File: config.mk
export PLATFORM = asap7
export DESIGN_NAME = tick_gen
export DESIGN_NICKNAME = d
export VERILOG_FILES = /design/src/rtl/tick_pkg.sv /design/src/rtl/tick_gen_debounce.sv /design/src/rtl/tick_gen.sv
export SDC_FILE = /design/constraint.sdc
export NUM_CORES = 1
export LEC_CHECK = 0
export BUFFER_PORTS_ARGS = -buffer_cell BUFx4_ASAP7_75t_R
export CAP_MARGIN = 0
export CORE_ASPECT_RATIO = 0.8
export CORE_MARGIN = 2
export CORE_UTILIZATION = 30
export CORNER = TC
export CTS_CLUSTER_SIZE = 25
export DETAILED_ROUTE_END_ITERATION = 8
export GPL_TIMING_DRIVEN = 0
export PLACE_DENSITY = 0.53
export SLEW_MARGIN = 20
export SYNTH_ARGS = -nofsm -noshare
export SYNTH_HDL_FRONTEND = slang
export SYNTH_SLANG_ARGS = --single-unit
File: constraint.sdc
# times in ps, capacitances in fF
create_clock -name clk -period 460 [get_ports clk]
set_clock_uncertainty 5 [all_clocks]
set_input_delay 92 -clock clk [delete_from_list [all_inputs] [get_ports clk]]
set_output_delay 92 -clock clk [all_outputs]
set_load 0.5 [all_outputs]
File: src/rtl/tick_pkg.sv
// Shared types and default timing constants for the tick generator front end.
// Defaults assume a 50 MHz system clock.
package tick_pkg;

    typedef enum logic [1:0] {IDLE, HOLD, REPEAT} set_state_t;

    localparam int DEF_DIV     = 50_000_000;
    localparam int DEF_DB_CYC  = 1_000_000;
    localparam int DEF_RPT_DLY = 25_000_000;
    localparam int DEF_RPT_PER = 5_000_000;

    // Counter width able to hold 0..n-1, never narrower than one bit.
    function automatic int cnt_w(input int n);
        return (n > 1) ? $clog2(n) : 1;
    endfunction

endpackage

File: src/rtl/tick_gen_debounce.sv
// Pushbutton conditioner: 2-flop synchronizer on the inverted (active-high)
// button, then a stability counter that flips db after DB_CYC steady cycles.
module debounce
    import tick_pkg::*;
#(
    parameter int DB_CYC = DEF_DB_CYC
) (
    input  logic clk,
    input  logic rst_n,
    input  logic raw_n,
    output logic db
);

    localparam int CW = cnt_w(DB_CYC);

    logic [1:0]    sync;
    logic [CW-1:0] cnt;

    always_ff @(posedge clk or negedge rst_n) begin
        if (!rst_n) begin
            sync <= '0;
            cnt  <= '0;
            db   <= 1'b0;
        end else begin
            sync <= {sync[0], ~raw_n};
            // Any sample that agrees with db restarts the stability window.
            if (sync[1] == db) begin
                cnt <= '0;
            end else if (cnt == CW'(DB_CYC - 1)) begin
                db  <= ~db;
                cnt <= '0;
            end else begin
                cnt <= cnt + 1'b1;
            end
        end
    end

endmodule

File: src/rtl/tick_gen.sv
// Timing source for the BCD counter chain: prescaled 1 Hz tick, replaced by
// debounced set pulses with auto-repeat while the set button is held.
module tick_gen
    import tick_pkg::*;
#(
    parameter int DIV     = DEF_DIV,
    parameter int DB_CYC  = DEF_DB_CYC,
    parameter int RPT_DLY = DEF_RPT_DLY,
    parameter int RPT_PER = DEF_RPT_PER
) (
    input  logic clk,
    input  logic rst_n,
    input  logic run,
    input  logic set_btn_n,
    output logic tick,
    output logic setting
);

    localparam int TW = cnt_w((RPT_DLY > RPT_PER) ? RPT_DLY : RPT_PER);
    localparam int PW = cnt_w(DIV);

    logic          db;
    set_state_t    state, state_nxt;
    logic [TW-1:0] timer, timer_nxt;
    logic [PW-1:0] presc, presc_nxt;
    logic          set_pulse, norm_pulse;

    debounce #(.DB_CYC(DB_CYC)) u_db (
        .clk   (clk),
        .rst_n (rst_n),
        .raw_n (set_btn_n),
        .db    (db)
    );

    always_ff @(posedge clk or negedge rst_n) begin
        if (!rst_n) begin
            state <= IDLE;
            timer <= '0;
        end else begin
            state <= state_nxt;
            timer <= timer_nxt;
        end
    end

    // Release is tested before the terminal count so a release cycle never pulses.
    always_comb begin
        state_nxt = state;
        timer_nxt = timer;
        set_pulse = 1'b0;
        case (state)
            IDLE: begin
                if (db) begin
                    state_nxt = HOLD;
                    set_pulse = 1'b1;
                    timer_nxt = '0;
                end
            end
            HOLD: begin
                if (!db) begin
                    state_nxt = IDLE;
                end else if (timer == TW'(RPT_DLY - 1)) begin
                    state_nxt = REPEAT;
                    set_pulse = 1'b1;
                    timer_nxt = '0;
                end else begin
                    timer_nxt = timer + 1'b1;
                end
            end
            REPEAT: begin
                if (!db) begin
                    state_nxt = IDLE;
                end else if (timer == TW'(RPT_PER - 1)) begin
                    set_pulse = 1'b1;
                    timer_nxt = '0;
                end else begin
                    timer_nxt = timer + 1'b1;
                end
            end
            default: state_nxt = IDLE;
        endcase
    end

    // Prescaler is held at zero whenever a set pulse can occur, including the
    // IDLE->HOLD cycle, so set and normal pulses can never collide.
    always_comb begin
        presc_nxt  = presc;
        norm_pulse = 1'b0;
        if (state != IDLE || state_nxt != IDLE) begin
            presc_nxt = '0;
        end else if (run) begin
            if (presc == PW'(DIV - 1)) begin
                presc_nxt  = '0;
                norm_pulse = 1'b1;
            end else begin
                presc_nxt = presc + 1'b1;
            end
        end
    end

    always_ff @(posedge clk or negedge rst_n) begin
        if (!rst_n) begin
            presc   <= '0;
            tick    <= 1'b0;
            setting <= 1'b0;
        end else begin
            presc   <= presc_nxt;
            tick    <= set_pulse | norm_pulse;
            setting <= (state_nxt != IDLE);
        end
    end

endmodule
==> results of run 1 <==
==> worst max-delay path, stage by stage, from the launching register on <==
cell and delay (ps):
DFFASRHQNx1 78, OR5x1 53, BUFx3 27, OR4x1 39
BUFx3 27, OR5x1 61, XOR2x2 41, AND2x4 19
==> final cells by class <==
| type | instances | area [µm²] |
|---|---|---|
| fill | 921 | 128.1 |
| sequential | 78 | 29.57 |
| multi-input combinational | 281 | 29.52 |
| tie | 78 | 3.412 |
| tap | 92 | 2.683 |
| buffer | 17 | 1.502 |
| clock buffer | 11 | 1.327 |
| inverter | 27 | 1.181 |
| clock inverter | 5 | 0.6707 |
| timing repair buffer | 5 | 0.5103 |
==> cells in the mapped netlist, types with 7 or more instances <==
| library cell | number |
|---|---|
| AND2x2 | 15 |
| OR4x1 | 33 |
| XOR2x2 | 25 |
| OAI21x1 | 16 |
| OR5x1 | 16 |
| AND4x1 | 14 |
| OR2x2 | 12 |
| BUFx2 | 11 |
| OR3x1 | 40 |
| NAND2x1 | 31 |
| NOR2x1 | 7 |
| DFFASRHQNx1 | 78 |
| XNOR2x2 | 8 |
| INVx1 | 27 |
| AND3x1 | 41 |
==> where the power goes <==
group	switching, mW	leakage [nW]	internal, mW
Combinational	0.0212	35.3	0.0229
Sequential	0.0158	11.5	0.136
Clock	0.0760	2.24	0.0593
==> registers in the layout (all words and copies together) (netlist names) <==
name,flops
u_db.cnt,20
u_db.sync,2
setting,1
state,2
presc,26
timer,25
u_db.db,1
tick,1
==> path summary, 6_finish.rpt <==
kind,startpoint,endpoint,slack [ps],cells after the start
worst min register to register,u_db.sync[0]$_DFF_PN0_,u_db.sync[1]$_DFF_PN0_,42,1
max in group asynchronous,rst_n,timer[5]$_DFFE_PN0P_,350,1
worst min-delay path,set_btn_n,u_db.sync[0]$_DFF_PN0_,31,2
worst max register to register,u_db.cnt[0]$_DFF_PN0_,u_db.cnt[17]$_DFF_PN0_,91,7
worst max-delay path,u_db.cnt[0]$_DFF_PN0_,u_db.cnt[17]$_DFF_PN0_,91,7
min in group asynchronous,rst_n,presc[12]$_DFFE_PN0P_,52,1
==> kinds of logic (layout without fill, tap and decap cells) <==
kind of cell              count (synthesis)  in the layout  synth area share
and+or+nand+nor                         214            214            0.3257
xor gates and xnor gates                 33             33           0.08561
AOI/OAI and AO/OA                        34             34           0.06627
DFF                                      78             78            0.4783
other                                     1             78         0.0007075
buffers and inverters                    44             65           0.04340
==> routing by layer <==
metal / vias to the layer above / track usage
M2: 2353 / 0.1012
M4: 8 / 0.01305
M7: - / 0
M3: 119 / 0.06981
M1: 1555 / -
M6: 0 / 0
M5: 0 / 0.01093
==> metrics.csv, run 1 <==
stage,metric,value,unit
run_status,status,"finished, final reports clean",
sta,worst-margin pin slew,188.0,ps
sta,final worst hold slack,30.58,ps
final_layout,Final #Nets,501,
sta,worst max-slew margin expressed relative to the limit,0.4125,
final_layout,area of all placed cells without fillers,70.38,µm²
logic_synthesis,most frequently used flop master after synthesis,DFFASRHQNx1,
final_layout,diode insertion count for antenna repair,0,
routing,residual DRC count,0,
clock_tree,number of buffers on the longest clock path,2,
routing,number of violations reported at the end of detailed-routing iteration 0,135,
sta,minimum period implied by the final worst setup slack,368.7,ps
routing,first drt pass iteration count,3,
logic_synthesis,Post-Syn Area,61.82,µm²
logic_synthesis,number of warnings reported in the yosys synthesis log,1,
global_route,vias in the first global route,3714,
floorplan,number of rows in the core area,46,
final_layout,final cell utilization of the core,0.3545,
placed_design,Final HPWL DP,753.4,µm
critical_path,sort of element at the end of the critical path,flop,
logic_synthesis,flip-flop and latch count after synthesis,78,
logic_synthesis,largest cells by area after synthesis,"DFFASRHQNx1 48%, XOR2x2 6.5%, AND3x1 5.8%, OR3x1 5.7%, OR4x1 5.4%",
logic_synthesis,synthesized instance count,404,
routing,topmost layer with routed signal wires,M5,
critical_path,nature of the critical path startpoint,flop,
routing,total wire length,1067,µm
clock_tree,CTS clock-pin slew for the worst setup and hold paths,25,ps
floorplan,starting utilization of the core area,0.3114,
global_route,first-pass GRT wire length,1806,µm
sta,count of pins over their slew limit,0,
floorplan,Die ar.,337.6,µm²
logic_synthesis,Mapped Avg Cell Area,0.1530,µm²
floorplan,vertical extent of the die,16.84,µm
critical_path,critical path required time,503,ps
sta,total negative setup slack,0,ps
critical_path,type of the worst setup path,flop to flop,
power,Cell Pwr Density,4709,nW/µm²
routing,average routed wire per standard cell,1.796,µm
power,total power of the final layout,0.3314,mW
final_layout,share of layout cells above drive strength 1,0.2052,
clock_tree,number of buffers inserted by post-CTS setup repair,0,
routing,number of antenna-violating nets in the routed design,0,
clock_tree,Clock Tree Root,BUFx4,
placed_design,total of buffers placed on input and output ports,5,
critical_path,maximum fanout encountered on the critical timing path,10,
sta,number of hold-slack violations in the final timing report,0,
clock_tree,number of buffers created by CTS,9,
floorplan,width of the die,20.05,µm
sta,RSZ-0062 raised after global routing,false,
routing,M2 Routed Length,500,µm
placed_design,Placer Congestion,0.5567,
clock_tree,number of hold-repair buffers added at the cts stage,0,
logic_synthesis,share of the synthesized area in the top cell type,0.4783,
logic_synthesis,dominant cell type by area after synthesis,DFFASRHQNx1,
clock_tree,clock insertion delay at the later pin of the skew report,65,ps
routing,routed via count,4035,
floorplan,core outline area,198.5,µm²
routing,routed length on M4,56,µm
logic_synthesis,share of synthesized area occupied by flip-flops and latches,0.4783,
placed_design,number of instances in the placed design,578,
routing,length of routed M3 wiring,492,µm
sta,worst setup slack after layout,91.27,ps
global_route,largest net degree at the start of global routing,79,
sta,setup violators final,0,
global_route,overall track demand over capacity in global routing,0.03987,
placed_design,worst setup slack before clock tree synthesis,98.02,ps
flow_run,max-capacitance violation count,0,
routing,DR vias/cell,6.793,
final_layout,synthesis-to-layout area growth,13.84,%
final_layout,post-route non-filler standard cell count,594,
critical_path,worst path arrival time,412,ps
placed_design,Area after DPL,68.38,µm²
clock_tree,CTS H-tree lvls,3,
worst_hold_path,hold crit path type,primary input to flop,
logic_synthesis,unique cell type count in the Yosys netlist,29,
sta,fraction of the cycle the final worst path needs,0.8016,
final_layout,"top library cells by usage in the layout, fill and taps aside","78 x DFFASRHQNx1, 78 x TIEHIx1, 41 x AND3x1",
floorplan,ports placed on the boundary,6,
clock_tree,CTS tree,done,
clock_tree,CTS sink count,78,
power,P_leak,48.99,nW
power,Max IR drop VDD,1.516,mV
sta,Max Freq,2712,MHz
clock_tree,post_cts resized,0,
global_route,global-route congestion overflow total,0,
logic_synthesis,Synth async-reset ratio,1.000,
Note: power is estimated with default switching activity, not from simulation.
==> inputs of run 2 (changes only) <==
- clock period: 460 -> 343 ps (I/O delays scaled with it)
==> run 2 against run 1 <==
Sequential power rose by 32%. Combinational power is 76% higher. Sequential cell count stayed put. Power up 37%. Largest power group unchanged. Highest routed layer unchanged.
==> metrics.csv, run 2 (synthesized netlist as in run 1, its figures left out) <==
stage,metric,value,unit
worst_hold_path,hold crit path type,primary input to flop,
critical_path,maximum fanout encountered on the critical timing path,7,
final_layout,final cell utilization of the core,0.3638,
clock_tree,CTS clock-pin slew for the worst setup and hold paths,25,ps
floorplan,core outline area,198.5,µm²
clock_tree,number of buffers on the longest clock path,2,
sta,minimum period implied by the final worst setup slack,339.1,ps
critical_path,worst path arrival time,382,ps
final_layout,fillers,960,
floorplan,number of rows in the core area,46,
critical_path,type of the worst setup path,flop to flop,
critical_path,sort of element at the end of the critical path,flop,
routing,total wire length,1098,µm
final_layout,post-route non-filler standard cell count,616,
global_route,overall track demand over capacity in global routing,0.04006,
critical_path,critical path required time,386,ps
critical_path,longest individual stage delay on the worst path,65,ps
routing,average routed wire per standard cell,1.782,µm
routing,first drt pass iteration count,4,
critical_path,cell class contributing the biggest share of worst-path delay,simple AND/OR/NAND/NOR gates,
floorplan,width of the die,20.05,µm
run_status,status,"finished, final reports clean",
critical_path,R2R cell count,6,
global_route,largest net degree at the start of global routing,79,
power,P_leak,53.45,nW
critical_path,register-to-register setup slack,4,ps
critical_path,CP cell instances,OR5x1 -> OR4x2 -> OR5x1 -> BUFx6f -> XOR2x2 -> AND3x1,
placed_design,Placer Congestion,0.5626,
clock_tree,clock insertion delay at the later pin of the skew report,65,ps
placed_design,Final HPWL DP,759,µm
sta,count of pins over their slew limit,0,
critical_path,Crit-path slowest cell,DFFASRHQNx1,
final_layout,max FFs per register,26,
placed_design,total of buffers placed on input and output ports,5,
critical_path,worst r2r src,timer[1]$_DFFE_PN0P_,
sta,RSZ-0062 raised after global routing,true,
clock_tree,CTS tree,done,
sta,Max Freq,2949,MHz
final_layout,Regs by FF count,"presc (26), timer (25), u_db.cnt (20)",
final_layout,Top reg by flops,presc,
worst_hold_path,Hold Path End,u_db.sync[0]$_DFF_PN0_,
floorplan,ports placed on the boundary,6,
sta,number of hold-slack violations in the final timing report,0,
sta,worst-margin pin slew,193.9,ps
worst_hold_path,worst hold path cell count,2,
final_layout,area of all placed cells without fillers,72.23,µm²
final_layout,Final #Nets,523,
worst_hold_path,launch instance of the worst min-delay path,set_btn_n,
global_route,vias in the first global route,3736,
clock_tree,CTS H-tree lvls,3,
critical_path,most common cell type on the critical path,OR5x1,
global_route,first-pass GRT wire length,1807,µm
critical_path,nature of the critical path startpoint,flop,
routing,DR vias/cell,6.729,
flow_run,max-capacitance violation count,0,
final_layout,"top library cells by usage in the layout, fill and taps aside","78 x DFFASRHQNx1, 78 x TIEHIx1, 41 x AND3x1",
power,Cell Pwr Density,6302,nW/µm²
power,total power of the final layout,0.4552,mW
clock_tree,CTS sink count,78,
clock_tree,Clock Tree Root,BUFx4,
sta,final worst hold slack,9.151,ps
final_layout,share of layout cells above drive strength 1,0.2405,
critical_path,Crit path buffers/inverters,1,
placed_design,Area after DPL,68.38,µm²
sta,setup violators final,0,
floorplan,Die ar.,337.6,µm²
routing,number of antenna-violating nets in the routed design,0,
critical_path,stages on the worst setup path,6,
placed_design,number of instances in the placed design,578,
sta,fraction of the cycle the final worst path needs,0.9887,
sta,worst max-slew margin expressed relative to the limit,0.3940,
clock_tree,number of buffers created by CTS,9,
routing,routed length on M4,62,µm
global_route,global-route congestion overflow total,0,
routing,length of routed M3 wiring,497,µm
routing,M2 Routed Length,517,µm
floorplan,vertical extent of the die,16.84,µm
routing,number of violations reported at the end of detailed-routing iteration 0,119,
final_layout,diode insertion count for antenna repair,0,
critical_path,endpoint of the worst-slack reg-to-reg timing path,timer[18]$_DFFE_PN0P_,
routing,residual DRC count,0,
power,Max IR drop VDD,2.018,mV
final_layout,synthesis-to-layout area growth,16.84,%
floorplan,starting utilization of the core area,0.3114,
routing,routed via count,4145,
clock_tree,number of hold-repair buffers added at the cts stage,0,
-- run 2: cell type report --
type	instances	area [µm²]	area share
buffer	17	1.677	0.02321
clock buffer	12	1.400	0.01938
clock inverter	4	0.3353	0.004643
inverter	27	1.181	0.01635
multi-input combinational	281	29.54	0.4090
sequential	78	29.57	0.4094
tap	92	2.683	0.03714
tie	78	3.412	0.04723
timing repair buffer	27	2.435	0.03371
-- run 2: how the worst max path moves through the flow --
stage / from / end
after detailed placement: timer[3]$_DFFE_PN0P_ / timer[18]$_DFFE_PN0P_
after floorplan: timer[3]$_DFFE_PN0P_ / timer[18]$_DFFE_PN0P_
after global routing: timer[1]$_DFFE_PN0P_ / timer[18]$_DFFE_PN0P_
final: timer[1]$_DFFE_PN0P_ / timer[18]$_DFFE_PN0P_
after global placement: timer[3]$_DFFE_PN0P_ / timer[18]$_DFFE_PN0P_
after CTS: u_db.cnt[1]$_DFF_PN0_ / u_db.cnt[17]$_DFF_PN0_
-- run 2: per-layer routing --
layer,up-vias,part of all wire,track usage
M1,1599,-,-
M2,2359,0.47,0.09887
M3,170,0.45,0.07201
M4,17,0.056,0.01249
M5,0,0.019,0.01247
M6,0,0,0
M7,-,0,0
-- run 2: repair_timing --
item                                    4_1_cts  5_1_grt
resized for setup                             2        2
pin swaps                                     2        5
gates cloned                                  0        0
endpoints found under the setup margin       11        4
setup buffers                                 9       13
-- run 2: per-stage QoR --
stage	TNS (ps)	setup slack [ps]
2_1_floorplan	0	2.977
4_1_cts	0	0.2631
5_1_grt	-6.344	-4.220
3_5_place_dp	-36.19	-13.39
6_report	0	3.888
3_3_place_gp	-36.18	-13.61
-- run 2: where the power goes --
part           internal (mW)  total (mW)  switching [mW]
Combinational         0.0421      0.0777          0.0356
Clock                 0.0799       0.177          0.0970
Sequential             0.183       0.201          0.0179
==> inputs of run 3 (changes only) <==
- CORE_MARGIN: 2 -> 2.5
- RECOVER_POWER: unset -> 25
- clock period: 343 -> 350 ps (I/O delays scaled with it)
==> run 3 against run 2 <==
The flow now finishes with violations (slew limit). Sequential share of layout area is 0.54 points higher. Largest power group unchanged. Critical path type unchanged. Register-to-register slack gained 2 ps. Count of clock-buffer cells in the layout fell by 2. Sequential power is essentially flat. Wire length up 0.73%.
==> metrics.csv, run 3 (synthesized netlist as in run 1, its figures left out) <==
stage,metric,value,unit
floorplan,core outline area,198.5,µm²
routing,number of antenna-violating nets in the routed design,0,
global_route,largest net degree at the start of global routing,79,
clock_tree,CTS sink count,78,
critical_path,nature of the critical path startpoint,flop,
routing,routed via count,4145,
critical_path,maximum fanout encountered on the critical timing path,10,
routing,DR vias/cell,6.840,
sta,minimum period implied by the final worst setup slack,343.6,ps
critical_path,cell class contributing the biggest share of worst-path delay,simple AND/OR/NAND/NOR gates,
sta,RSZ-0062 raised after global routing,false,
placed_design,Placer Congestion,0.5410,
critical_path,type of the worst setup path,flop to flop,
worst_hold_path,hold crit path type,primary input to flop,
final_layout,fillers,963,
floorplan,Die ar.,375.5,µm²
critical_path,CP cell instances,OR5x1 -> BUFx6f -> OR4x1 -> BUFx6f -> OR5x1 -> XOR2x2 -> AND2x4,
critical_path,Crit path buffers/inverters,2,
routing,total wire length,1106,µm
placed_design,total of buffers placed on input and output ports,5,
run_status,status,finished with violations,
clock_tree,CTS H-tree lvls,3,
critical_path,Crit-path slowest cell,DFFASRHQNx1,
clock_tree,clock insertion delay at the later pin of the skew report,67,ps
final_layout,diode insertion count for antenna repair,0,
floorplan,number of rows in the core area,46,
power,Cell Pwr Density,5906,nW/µm²
critical_path,sort of element at the end of the critical path,flop,
run_status,violated checks,slew limit,
final_layout,Regs by FF count,"presc (26), timer (25), u_db.cnt (20)",
global_route,overall track demand over capacity in global routing,0.03669,
floorplan,starting utilization of the core area,0.3114,
critical_path,longest individual stage delay on the worst path,65,ps
critical_path,worst path arrival time,387,ps
sta,fraction of the cycle the final worst path needs,0.9818,
critical_path,critical path required time,393,ps
global_route,vias in the first global route,3698,
sta,worst max-slew margin expressed relative to the limit,-0.1091,
final_layout,Final #Nets,513,
flow_run,max-capacitance violation count,0,
power,Max IR drop VDD,1.825,mV
placed_design,number of instances in the placed design,578,
routing,residual DRC count,0,
routing,average routed wire per standard cell,1.825,µm
sta,worst-margin pin slew,354.9,ps
clock_tree,number of buffers on the longest clock path,2,
final_layout,Top reg by flops,presc,
routing,number of violations reported at the end of detailed-routing iteration 0,138,
routing,first drt pass iteration count,4,
final_layout,"top library cells by usage in the layout, fill and taps aside","78 x DFFASRHQNx1, 78 x TIEHIx1, 41 x AND3x1",
final_layout,max FFs per register,26,
floorplan,vertical extent of the die,17.84,µm
clock_tree,number of buffers created by CTS,9,
power,P_leak,51.28,nW
final_layout,share of layout cells above drive strength 1,0.2257,
sta,total negative setup slack,0,ps
placed_design,Final HPWL DP,753.8,µm
clock_tree,CTS clock-pin slew for the worst setup and hold paths,25,ps
global_route,first-pass GRT wire length,1835,µm
floorplan,width of the die,21.05,µm
floorplan,ports placed on the boundary,6,
sta,count of pins over their slew limit,79,
clock_tree,CTS tree,done,
sta,setup violators final,0,
final_layout,post-route non-filler standard cell count,606,
global_route,global-route congestion overflow total,0,
sta,number of hold-slack violations in the final timing report,0,
clock_tree,Clock Tree Root,BUFx4,
final_layout,synthesis-to-layout area growth,15.31,%
sta,Max Freq,2910,MHz
## run 3: cell count changes in the layout (fill, tap and decap cells not counted), sizes merged
| cell | change |
|---|---|
| BUF | -12 |
| CKINVDC | +1 |
| INV | +1 |
## run 3: per-stage QoR
step                worst slack (ps)  utilization  total power, mW  hold WS [ps]  cell area [µm²]
floorplan                      1.994            -           0.2511         41.63            65.19
global placement              -11.34       0.3444           0.2626         45.55            68.38
detailed placement            -10.98       0.3444           0.2631         46.54            68.38
CTS                            1.839       0.3558           0.4247         5.664            70.64
global route                  0.6345       0.3591           0.4394         2.710            71.28
finish                         6.380       0.3591           0.4210         9.117            71.28
## run 3: routing by layer
layer / up-vias / routed length, µm / global-route usage
M1: 1579 / - / -
M3: 148 / 495 / 0.06335
M6: 0 / 0 / 0
M7: - / 0 / 0
M4: 18 / 69 / 0.01394
M2: 2400 / 523 / 0.09357
M5: 0 / 17 / 0.009053
## run 3: repair_timing
action	in CTS	in global routing
pin swaps	2	5
hold buffers	0	0
setup endpoints to repair	5	3
setup buffers	5	7
gates resized for setup	2	1
## run 3: worst register-to-register path, stage by stage (launching register included)
cell and delay, ps:
DFFASRHQNx1 65, OR5x1 54, BUFx6f 24, OR4x1 41, BUFx6f 24, OR5x1 55
XOR2x2 40, AND2x4 18
## run 3: cell type report
class / instances / area (µm²) / area share
sequential: 78 / 29.57 / 0.4148
multi-input combinational: 281 / 29.54 / 0.4144
tie: 78 / 3.412 / 0.04786
tap: 92 / 2.683 / 0.03764
buffer: 17 / 1.618 / 0.02270
timing repair buffer: 17 / 1.531 / 0.02148
inverter: 27 / 1.181 / 0.01657
clock buffer: 10 / 0.9914 / 0.01391
clock inverter: 6 / 0.7582 / 0.01064
## run 3: path summary, 6_finish.rpt
kind                                              from                      to  slack (ps)  depth (start not counted)
max in group asynchronous                        rst_n  u_db.cnt[18]$_DFF_PN0_         202                          1
worst min register to register  u_db.sync[0]$_DFF_PN0_  u_db.sync[1]$_DFF_PN0_          41                          1
min in group asynchronous                        rst_n   timer[24]$_DFFE_PN0P_          70                          1
worst max-delay path             u_db.cnt[1]$_DFF_PN0_  u_db.cnt[17]$_DFF_PN0_           6                          7
worst max register to register   u_db.cnt[1]$_DFF_PN0_  u_db.cnt[17]$_DFF_PN0_           6                          7
worst min-delay path                         set_btn_n  u_db.sync[0]$_DFF_PN0_           9                          2
## run 3: where the power goes
| part | internal (mW) | total, mW | switching (mW) |
|---|---|---|---|
| sequential | 0.179 | 0.199 | 0.0203 |
| combinational | 0.0309 | 0.0597 | 0.0288 |
| clock | 0.0585 | 0.162 | 0.103 |
